[src/rtl/common_types_pkg.sv]
// Shared types for the memory-side arbitration path.
package common_types_pkg;

   localparam int unsigned ADDR_W_DEF = 32;
   localparam int unsigned DATA_W_DEF = 32;

   // Status reported by the single-port memory and forwarded to the masters.
   typedef enum logic [1:0] {
      RAM_IDLE = 2'd0,
      RAM_WAIT = 2'd1,
      RAM_DONE = 2'd2
   } ram_state_t;

   // Ownership of the memory channel.
   typedef enum logic [1:0] {
      ARB_IDLE  = 2'd0,
      ARB_IBUSY = 2'd1,
      ARB_DBUSY = 2'd2
   } arb_state_t;

   // Master most recently granted, used for round-robin tie breaks.
   typedef enum logic {
      GRANT_I = 1'b0,
      GRANT_D = 1'b1
   } grant_t;

endpackage : common_types_pkg

[src/rtl/mem_arbiter.sv]
// Two-master round-robin arbiter in front of the single-port I/D memory.
// The winner of an idle cycle drives the memory in that same cycle.
module mem_arbiter
   import common_types_pkg::*;
#(
   parameter int unsigned ADDR_W = ADDR_W_DEF,
   parameter int unsigned DATA_W = DATA_W_DEF
) (
   input  logic                clk,
   input  logic                nrst,
   // fetch master (read only)
   input  logic                i_ren,
   input  logic [ADDR_W-1:0]   i_addr,
   output logic [DATA_W-1:0]   i_load,
   output ram_state_t          i_state,
   // load/store master
   input  logic                d_ren,
   input  logic [DATA_W/8-1:0] d_wen,
   input  logic [ADDR_W-1:0]   d_addr,
   input  logic [DATA_W-1:0]   d_store,
   output logic [DATA_W-1:0]   d_load,
   output ram_state_t          d_state,
   // memory channel
   output logic                ram_ren,
   output logic [DATA_W/8-1:0] ram_wen,
   output logic [ADDR_W-1:0]   ram_addr,
   output logic [DATA_W-1:0]   ram_store,
   input  logic [DATA_W-1:0]   ram_load,
   input  ram_state_t          ram_state
);

   arb_state_t state, state_nxt;
   grant_t     last_grant, last_grant_nxt;
   grant_t     pick;
   logic       pick_valid;
   logic       i_req, d_req;
   logic       gnt_i, gnt_d;
   logic       first_cycle;

   assign i_req  = i_ren;
   assign d_req  = d_ren | (|d_wen);

   // Read data is shared; each master only trusts it on its own DONE.
   assign i_load = ram_load;
   assign d_load = ram_load;

   // Two-way round-robin pick: a tie goes to the master not served last.
   always_comb begin
      pick_valid = i_req | d_req;
      if (i_req && d_req) begin
         pick = (last_grant == GRANT_I) ? GRANT_D : GRANT_I;
      end else if (i_req) begin
         pick = GRANT_I;
      end else begin
         pick = GRANT_D;
      end
   end

   // State and round-robin history registers.
   always_ff @(posedge clk or negedge nrst) begin
      if (!nrst) begin
         state      <= ARB_IDLE;
         last_grant <= GRANT_D;
      end else begin
         state      <= state_nxt;
         last_grant <= last_grant_nxt;
      end
   end

   // Next-state, grant routing and status outputs.
   always_comb begin
      state_nxt      = state;
      last_grant_nxt = last_grant;
      gnt_i          = 1'b0;
      gnt_d          = 1'b0;
      first_cycle    = 1'b0;
      ram_ren        = 1'b0;
      ram_wen        = '0;
      ram_addr       = '0;
      ram_store      = '0;
      i_state        = i_req ? RAM_WAIT : RAM_IDLE;
      d_state        = d_req ? RAM_WAIT : RAM_IDLE;

      unique case (state)
         ARB_IDLE: begin
            if (pick_valid) begin
               first_cycle    = 1'b1;
               last_grant_nxt = pick;
               if (pick == GRANT_I) begin
                  gnt_i     = 1'b1;
                  state_nxt = ARB_IBUSY;
               end else begin
                  gnt_d     = 1'b1;
                  state_nxt = ARB_DBUSY;
               end
            end
         end
         ARB_IBUSY: begin
            gnt_i = 1'b1;
            if (!i_req || ram_state == RAM_DONE) state_nxt = ARB_IDLE;
         end
         ARB_DBUSY: begin
            gnt_d = 1'b1;
            if (!d_req || ram_state == RAM_DONE) state_nxt = ARB_IDLE;
         end
         default: state_nxt = ARB_IDLE;
      endcase

      // While reset is held nothing reaches the memory and both masters see IDLE.
      if (!nrst) begin
         gnt_i   = 1'b0;
         gnt_d   = 1'b0;
         i_state = RAM_IDLE;
         d_state = RAM_IDLE;
      end

      // A stale DONE seen in the grant cycle belongs to no one.
      if (gnt_i) begin
         if (i_req) begin
            ram_ren  = i_ren;
            ram_addr = i_addr;
         end
         i_state = (first_cycle && ram_state == RAM_DONE) ? RAM_WAIT : ram_state;
      end

      if (gnt_d) begin
         if (d_req) begin
            ram_ren   = d_ren;
            ram_wen   = d_wen;
            ram_addr  = d_addr;
            ram_store = d_store;
         end
         d_state = (first_cycle && ram_state == RAM_DONE) ? RAM_WAIT : ram_state;
      end
   end

endmodule : mem_arbiter
[config.mk]
export PLATFORM = asap7
export DESIGN_NAME = mem_arbiter
export DESIGN_NICKNAME = d
export VERILOG_FILES = /design/src/rtl/common_types_pkg.sv /design/src/rtl/mem_arbiter.sv
export SDC_FILE = /design/constraint.sdc
export NUM_CORES = 1
export LEC_CHECK = 0
export ABC_CLOCK_PERIOD_IN_PS = 486
export BUFFER_PORTS_ARGS = -buffer_cell BUFx2_ASAP7_75t_R
export CAP_MARGIN = 0
export CORE_ASPECT_RATIO = 1.75
export CORE_MARGIN = 1.5
export CORE_UTILIZATION = 28
export CORNER = TC
export DETAILED_ROUTE_END_ITERATION = 7
export GPL_TIMING_DRIVEN = 0
export PLACE_DENSITY_LB_ADDON = 0.1
export SYNTH_ARGS = -nofsm -noshare
export SYNTH_HDL_FRONTEND = slang
export SYNTH_SLANG_ARGS = --single-unit
export TNS_END_PERCENT = 100
[constraint.sdc]
# times in ps, capacitances in fF
create_clock -name clk -period 486 [get_ports clk]
set_input_delay 121.5 -clock clk [delete_from_list [all_inputs] [get_ports clk]]
set_output_delay 121.5 -clock clk [all_outputs]
set_load 2 [all_outputs]
# Word level (Yosys, flattened, before mapping)
# Index checks and enable logic that the tools add are counted.
dict set report classes {
  eq_ne 6
  muxes 37
  n_bitwise 2
  n_reduce_logical 10
}
# op count
set ops {}
lappend ops {{$mux W32} 6}
lappend ops {{$mux W1} 19}
lappend ops {{$mux W2} 7}
lappend ops {{$mux W4} 2}
lappend ops {{$ne A2 B2 Y1 const B} 3}
lappend ops {{$pmux W2 S3} 1}
lappend ops {{$eq A2 B2 Y1 const B} 2}
lappend ops {{$pmux W1 S2} 2}
lappend ops {{$reduce_or A4 Y1} 1}
lappend ops {{$reduce_and A3 Y1} 1}
lappend ops {{$eq A2 B1 Y1 const B} 1}
lappend ops {{$logic_and A1 B1 Y1} 2}
lappend ops {{$logic_not A1 Y1} 2}
lappend ops {{$logic_not A2 Y1} 1}
lappend ops {{$logic_or A1 B1 Y1} 2}
lappend ops {{$or A1 B1 Y1} 2}
lappend ops {{$reduce_and A2 Y1} 1}
dict set report totals {
  regBits 3
  input_bits 138
  word_cells 57
}

# Longest topological paths before layout
# Gate-level depths: netlist (run 1).
dict set report depth {
  depth_word 11
  depth_mapped 6
  mapped_depth_nobuf 4
}

# Worst setup path before layout (run 1)
# No wires, ideal clock.
dict set report synth_path {
  kind {input to output}
  start {in d_wen[3]}
  end {out ram_addr[22]}
  arrival_time_ps 310.4
  required_time_ps 364.5
  path_slack_ps 54.1
  stages 6
  n_path_buf 2
  cell_sequence {OR5x1 -> BUFx6f -> NAND3x2 -> AND4x2 -> BUFx6f -> AO22x2}
}
dict set report synth_between {
  elab_chain_len 11
  word_cells_on_any_way 16
}
# item line_no
set synth_lines {}
lappend synth_lines {{from (decl)} mem_arbiter.sv:18} ;# input logic [DATA_W/8-1:0] d_wen,
lappend synth_lines {{$reduce_or A4 Y1 *} mem_arbiter.sv:41} ;# assign d_req = d_ren | (|d_wen);
lappend synth_lines {{$or A1 B1 Y1 *} mem_arbiter.sv:41}
lappend synth_lines {{$logic_and A1 B1 Y1} mem_arbiter.sv:50} ;# if (i_req && d_req) begin
lappend synth_lines {{$mux W1} mem_arbiter.sv:50}
lappend synth_lines {{$mux W1} mem_arbiter.sv:89} ;# if (pick == GRANT_I) begin
lappend synth_lines {{$mux W1} mem_arbiter.sv:86} ;# if (pick_valid) begin
lappend synth_lines {{$pmux W1 S2} mem_arbiter.sv:84} ;# unique case (state)
lappend synth_lines {{$mux W1} mem_arbiter.sv:110} ;# if (!nrst) begin
lappend synth_lines {{$mux W32} mem_arbiter.sv:118} ;# if (gnt_i) begin
lappend synth_lines {{$mux W32} mem_arbiter.sv:127} ;# if (d_req) begin
lappend synth_lines {{$mux W32 *} mem_arbiter.sv:126} ;# if (gnt_d) begin
lappend synth_lines {{to (decl)} mem_arbiter.sv:26} ;# output logic [ADDR_W-1:0] ram_addr,
# Mark *: on every way between the ends. The rest lies on a longest branch, timed or not.

# Worst setup path after layout (run 1)
dict set report layout_path {
  start {in d_wen[3]}
  end {out ram_addr[8]}
}
# Same word-level chain as after synthesis.

==> results of run 1 <==
## metal layers
metal	global-route usage, %	vias up
M7	0	-
M6	0.1592	0
M5	6.276	2
M4	9.680	133
M3	18.89	397
M2	15.44	1224
M1	-	1065
## power groups by stage
| stage | Clock (mW) | Sequential (mW) | Combinational, mW |
|---|---|---|---|
| 6_report | 0.0118 | 0.0168 | 0.172 |
| 5_1_grt | 0.0125 | 0.0173 | 0.180 |
| 2_1_floorplan | 0 | 0.0162 | 0.103 |
| 4_1_cts | 0.0120 | 0.0168 | 0.169 |
| 3_3_place_gp | 0 | 0.0171 | 0.169 |
| 3_5_place_dp | 0 | 0.0170 | 0.169 |
## area by class of cell
type                            instances  area [um2]  area share (%)
Clock buffer                            4      0.2916          0.7446
Tie cell                                3      0.1312          0.3351
Sequential cell                         3       1.137           2.904
Timing Repair Buffer                  245       18.24           46.57
Multi-Input combinational cell         99       11.08           28.29
Inverter                                4      0.1750          0.4468
Tap cell                               78       2.274           5.808
Buffer                                 76       5.832           14.89
## logic make-up after synthesis
kind of cell,count (synthesis),share of synthesized area (%)
buffers and inverters,80,32.88
DFF,3,6.225
AOI/OAI and AO/OA,47,34.00
other,1,0.2394
and+or+nand+nor,52,26.66
## path summary, 6_finish.rpt
| kind | start | endpoint | slack (ps) | depth (start not counted) |
|---|---|---|---|---|
| min in group asynchronous | nrst | state[1] | 85 | 1 |
| setup / recovery | d_wen[3] | ram_addr[8] | 6 | 8 |
| setup reg to reg | state[1] | state[1] | 293 | 3 |
| hold / removal | state[1] | state[0] | 80 | 1 |
| hold reg to reg | state[1] | state[0] | 80 | 1 |
| max in group asynchronous | nrst | last_grant | 374 | 1 |
## metrics by stage
step / instances / total power [mW] / setup WS (ps)
6_report: 512 / 0.2007 / 5.901
5_1_grt: 512 / 0.2096 / 0.05210
4_1_cts: 509 / 0.1977 / 5.387
3_5_place_dp: 505 / 0.1857 / 5.963
3_3_place_gp: 505 / 0.1858 / 6.589
2_1_floorplan: 185 / 0.1189 / 54.12
## worst max-delay path, cell delays in order
cell	delay, ps
BUFx2	16
OR5x1	50
BUFx6f	24
NAND3x2	18
AND4x2	53
BUFx6f	28
AO22x2	23
BUFx2	21
## cell usage in the layout, fill, tap and decap left out
| cell | netlist | layout |
|---|---|---|
| OA211x2 | 3 | 3 |
| OR5x1 | 1 | 1 |
| OAI21x1 | 2 | 2 |
| AND4x1 | 4 | 4 |
| AND3x1 | 1 | 1 |
| BUFx6f | 4 | 5 |
| TIEHIx1 | 1 | 3 |
| AO22x2 | 29 | 29 |
| DFFASRHQNx1 | 3 | 3 |
| AO21x2 | 1 | 1 |
| AO22x1 | 3 | 3 |
| OA21x2 | 4 | 4 |
| NAND2x1 | 1 | 1 |
| AO21x1 | 3 | 3 |
| AND4x2 | 1 | 1 |
| OR3x1 | 3 | 3 |
| BUFx3 | 0 | 21 |
| OR2x2 | 2 | 2 |
| NAND3x2 | 1 | 1 |
| AOI21x1 | 2 | 2 |
| INVx1 | 4 | 4 |
| BUFx2 | 72 | 299 |
| AND2x2 | 38 | 38 |
## flip-flops by register name, indices dropped and copies added, names as in the netlist
name	flops
state	2
last_grant	1
## what timing repair did
action	4_1_cts	5_1_grt
setup buffers	0	2
resized for setup	0	22
endpoints found under the setup margin	0	13
hold endpoints to repair	0	0
==> results.py, run 1 <==
metrics = {
    "synth": {
        "ys_seq_elements": 3,
        "postSynthAreaPerCell_um2": 0.09983,
        "synthArstFlopShare_pct": 100.0,
        "synthCells": 183,
        "yosysMostFrequentCell": "BUFx2",
        "ys_seq_area_share_pct": 6.225,
        "synth_top_area_share_pct": 28.73,
        "synth_top_flop_cell": "DFFASRHQNx1",
        "yosysTopAreaCell": "BUFx2",
        "syn-cell-area_um2": 18.27,
        "yosysUniqueCellTypes": 22,
        "yosysWarnings": 1,
        "synth_common_cells": "BUFx2 (72), AND2x2 (38), AO22x2 (29)",
        "synth_area_leaders": "BUFx2 (29%), AO22x2 (23%), AND2x2 (18%)",
    },
    "global_route": {
        "first_global_vias": 2616,
        "grt_pass1_wl_mm": 1.564,
        "grt_max_degree": 11,
        "grtUsageTotal_pct": 10.11,
        "grt_remaining_overflow": 0,
    },
    "detailed_routing": {
        "wl_m2_um": 258,
        "drc": 0,
        "vias": 2821,
        "routed_wl_mm": 1.132,
        "topRoutingLayerUsed": "M6",
        "routedWlPerCell_um": 2.211,
        "vias_per_cell": 5.510,
        "wl_m4_um": 279,
        "ant_nets": 0,
        "drtIter0Drc": 36,
        "dr.pass1.iters": 4,
        "routed-wl-m3_um": 457,
    },
    "placed_design": {
        "dp_hpwl_mm": 1.066,
        "port_buffers": 242,
        "place_congestion": 0.6112,
        "place_area_um2": 38.27,
    },
    "clock_tree": {
        "cts_hold_buf": 0,
        "clock_sinks": 3,
        "htree_levels": 1,
        "cts_root_buf": "BUFx2",
        "cts_max_path_buffers": 2,
        "cts_made_buffers": 3,
        "cts_tree": "done",
        "clock_latency_ps": 34,
        "clkTransAtPathRegs_ps": 9,
    },
    "floorplan": {
        "die_w_um": 9.105,
        "start_util_pct": 28.69,
        "core_area_um2": 63.69,
        "die_area_um2": 124.6,
        "ios": 275,
        "fp-row-count": 39,
        "dieHeight_um": 13.68,
    },
    "timing": {
        "setup_violations": 0,
        "rsz0062_at_grt": "no",
        "report.final.hold_viol_count": 0,
        "min_period_ps": 480.1,
        "slew-limit-headroom_pct": 77.34,
        "fin_skew_ps": 1.138,
        "max_freq_ghz": 2.083,
        "tightest_slew_ps": 72.51,
        "whs_ps": 79.86,
        "timing.final.crit_share_pct": 98.79,
        "finalSetupTns_ps": 0,
        "slew_violations": 0,
    },
    "final_layout": {
        "antenna_cells": 0,
        "nFillCells": 386,
        "utilization_pct": 61.49,
        "finalInstanceArea_um2": 39.16,
        "drive_gt1_share_pct": 93.09,
        "fin_nets": 573,
        "area_growth_pct": 114.4,
    },
    "worst_setup_path": {
        "critical_path_required_ps": 365,
        "path_max_fanout": 10,
        "crit_type": "in2out",
        "setup.worst_path.start_class": "input pin",
        "crit_path_end_kind": "primary output",
        "crit_arrival_ps": 359,
    },
    "run": {
        "cap_violations": 0,
    },
    "pwr": {
        "p_sw_share_pct": 42.59,
        "pwr-share-comb_pct": 85.7,
        "p_int_uw": 115.2,
        "net-switching-power_uw": 85.47,
        "clockPowerShare_pct": 5.9,
        "seqPwrFrac_pct": 8.4,
        "cellLeakagePower_nw": 37.03,
        "ir_worst_vdd_mv": 0.9773,
        "powerDensity_nw_per_um2": 5125,
    },
    "run_status": {
        "outcome": "finished clean",
    },
    "worst_hold_path": {
        "hold_path.class": "reg2reg",
    },
}
Power figures use the tool's default switching activity.
==> inputs of run 2 (changes only) <==
==> config.mk (replaced) <==
export PLATFORM = asap7
export DESIGN_NAME = mem_arbiter
export DESIGN_NICKNAME = d
export VERILOG_FILES = /design/src/rtl/common_types_pkg.sv /design/src/rtl/mem_arbiter.sv
export SDC_FILE = /design/constraint.sdc
export NUM_CORES = 1
export LEC_CHECK = 0
export ABC_CLOCK_PERIOD_IN_PS = 486
export CAP_MARGIN = 0
export CORE_AREA = 1.5 1.5 8 8.2
export CORNER = TC
export DETAILED_ROUTE_END_ITERATION = 7
export DIE_AREA = 0 0 9.5 9.7
export DONT_BUFFER_PORTS = 1
export GPL_TIMING_DRIVEN = 0
export PLACE_DENSITY = 0.58
export SYNTH_ARGS = -nofsm -noshare
export SYNTH_HDL_FRONTEND = slang
export SYNTH_SLANG_ARGS = --single-unit
export TNS_END_PERCENT = 100
==> results.py, run 2 (synthesis gave the netlist of run 1 again) <==
metrics = {
    "run_status": {
        "outcome": "finished clean",
    },
    "worst_setup_path": {
        "r2r_cells": 3,
        "crit_type": "in2out",
        "path_max_fanout": 10,
        "setup.worst_path.start_class": "input pin",
        "critical_path_required_ps": 365,
        "crit_path_end_kind": "primary output",
        "crit_arrival_ps": 325,
    },
    "placed_design": {
        "dp_cells": 233,
        "dp_hpwl_um": 864.5,
        "place_congestion": 0.7141,
        "port_buffers": 0,
    },
    "clock_tree": {
        "cts_root_buf": "BUFx2",
        "cts_resized": 0,
        "cts_setup_buffers": 0,
        "cts_made_buffers": 3,
        "cts_tree": "done",
        "clock_latency_ps": 35,
        "cts_max_path_buffers": 2,
        "clock_sinks": 3,
        "htree_levels": 1,
        "cts_hold_buf": 0,
        "clkTransAtPathRegs_ps": 10,
    },
    "floorplan": {
        "core_area_um2": 41.99,
        "fp-row-count": 24,
        "die_w_um": 9.500,
        "ios": 275,
        "start_util_pct": 43.51,
        "die_area_um2": 92.15,
        "dieHeight_um": 9.700,
    },
    "detailed_routing": {
        "vias": 1844,
        "ant_nets": 0,
        "drc": 0,
        "vias_per_cell": 7.781,
        "routedWlPerCell_um": 3.920,
        "routed_wl_um": 929,
        "dr.pass1.iters": 4,
        "drtIter0Drc": 50,
    },
    "pwr": {
        "p_sw_share_pct": 50.12,
        "p_int_uw": 70.54,
        "seqPwrFrac_pct": 11.8,
        "clockPowerShare_pct": 8.6,
        "powerDensity_nw_per_um2": 7055,
        "finalPower_uw": 141.4,
        "ir_worst_vdd_mv": 1.149,
        "cellLeakagePower_nw": 17.36,
        "pwr-share-comb_pct": 79.7,
        "net-switching-power_uw": 70.89,
    },
    "timing": {
        "min_period_ps": 446.6,
        "fin_skew_ps": 1.288,
        "whs_ps": 57.34,
        "slew_violations": 0,
        "slew-limit-headroom_pct": 77.71,
        "tightest_slew_ps": 71.32,
        "max_freq_ghz": 2.239,
        "report.final.hold_viol_count": 0,
        "timing.final.crit_share_pct": 91.88,
        "rsz0062_at_grt": "no",
        "finalSetupTns_ps": 0,
        "setup_violations": 0,
    },
    "global_route": {
        "grt_pass1_wl_mm": 1.248,
        "first_global_vias": 1800,
        "grt_max_degree": 11,
        "grtUsageTotal_pct": 11.10,
        "grt_remaining_overflow": 0,
    },
    "final_layout": {
        "antenna_cells": 0,
        "final-instance-count-excl-fill": 237,
        "mostFrequentLayoutCell": "BUFx2",
        "largest_register_ffs": 2,
        "fin_nets": 328,
        "area_growth_pct": 9.735,
        "top_regs": "state x2, last_grant x1",
        "regMostFlops": "state",
        "layout_common_cells": "BUFx2 (76), AND2x2 (38), AO22x2 (29)",
        "drive_gt1_share_pct": 84.13,
    },
    "run": {
        "cap_violations": 0,
    },
    "worst_hold_path": {
        "hold_path.class": "in2async",
    },
}
run 2: cell count changes in the layout (fill, tap and decap cells not counted), sizes merged:
cell	change
BUF	-245
run 2: routing by layer:
layer | track usage [%] | vias up | routed length, um
M2 | 14.51 | 783 | 202
M7 | 0 | - | 0
M6 | 1.010 | 6 | 7
M5 | 10.28 | 4 | 166
M3 | 19.14 | 310 | 339
M1 | - | 575 | -
M4 | 11.32 | 166 | 211
run 2: power groups by stage:
stage	clock network [mW]	registers, mW	logic, mW
2_1_floorplan	0	0.0162	0.103
3_3_place_gp	0	0.0166	0.113
3_5_place_dp	0	0.0167	0.114
4_1_cts	0.0122	0.0166	0.114
5_1_grt	0.0128	0.0171	0.117
6_report	0.0122	0.0166	0.113
run 2: cell type report:
class | count | area [um2]
Fill cell | 225 | 21.94
Tap cell | 48 | 1.400
Multi-Input combinational cell | 99 | 11.08
Clock buffer | 4 | 0.2916
Buffer | 76 | 5.832
Inverter | 4 | 0.1750
Tie cell | 3 | 0.1312
Sequential cell | 3 | 1.137
run 2: path summary, 6_finish.rpt:
kind,startpoint,end,slack [ps]
min in group clk,state[1],state[0],79
worst min-delay path,nrst,last_grant,57
worst min register to register,state[1],state[0],79
worst max register to register,state[1],state[1],294
max in group asynchronous,nrst,last_grant,409
worst max-delay path,d_wen[3],ram_addr[12],39
run 2: through the flow:
stage               worst slack [ps]  area (um2)  utilization [%]
finish                         39.45       20.05            47.74
global placement               39.32       19.76            47.05
CTS                            36.30       20.05            47.74
floorplan                      54.12       18.36                -
detailed placement             36.66       19.76            47.05
global route                   32.48       20.05            47.74
run 2: worst max-delay path: stages:
cell and delay [ps]:
OR5x1 49, BUFx6f 25, NAND3x2 19, AND4x2 52, BUFx6f 27, AO22x2 28
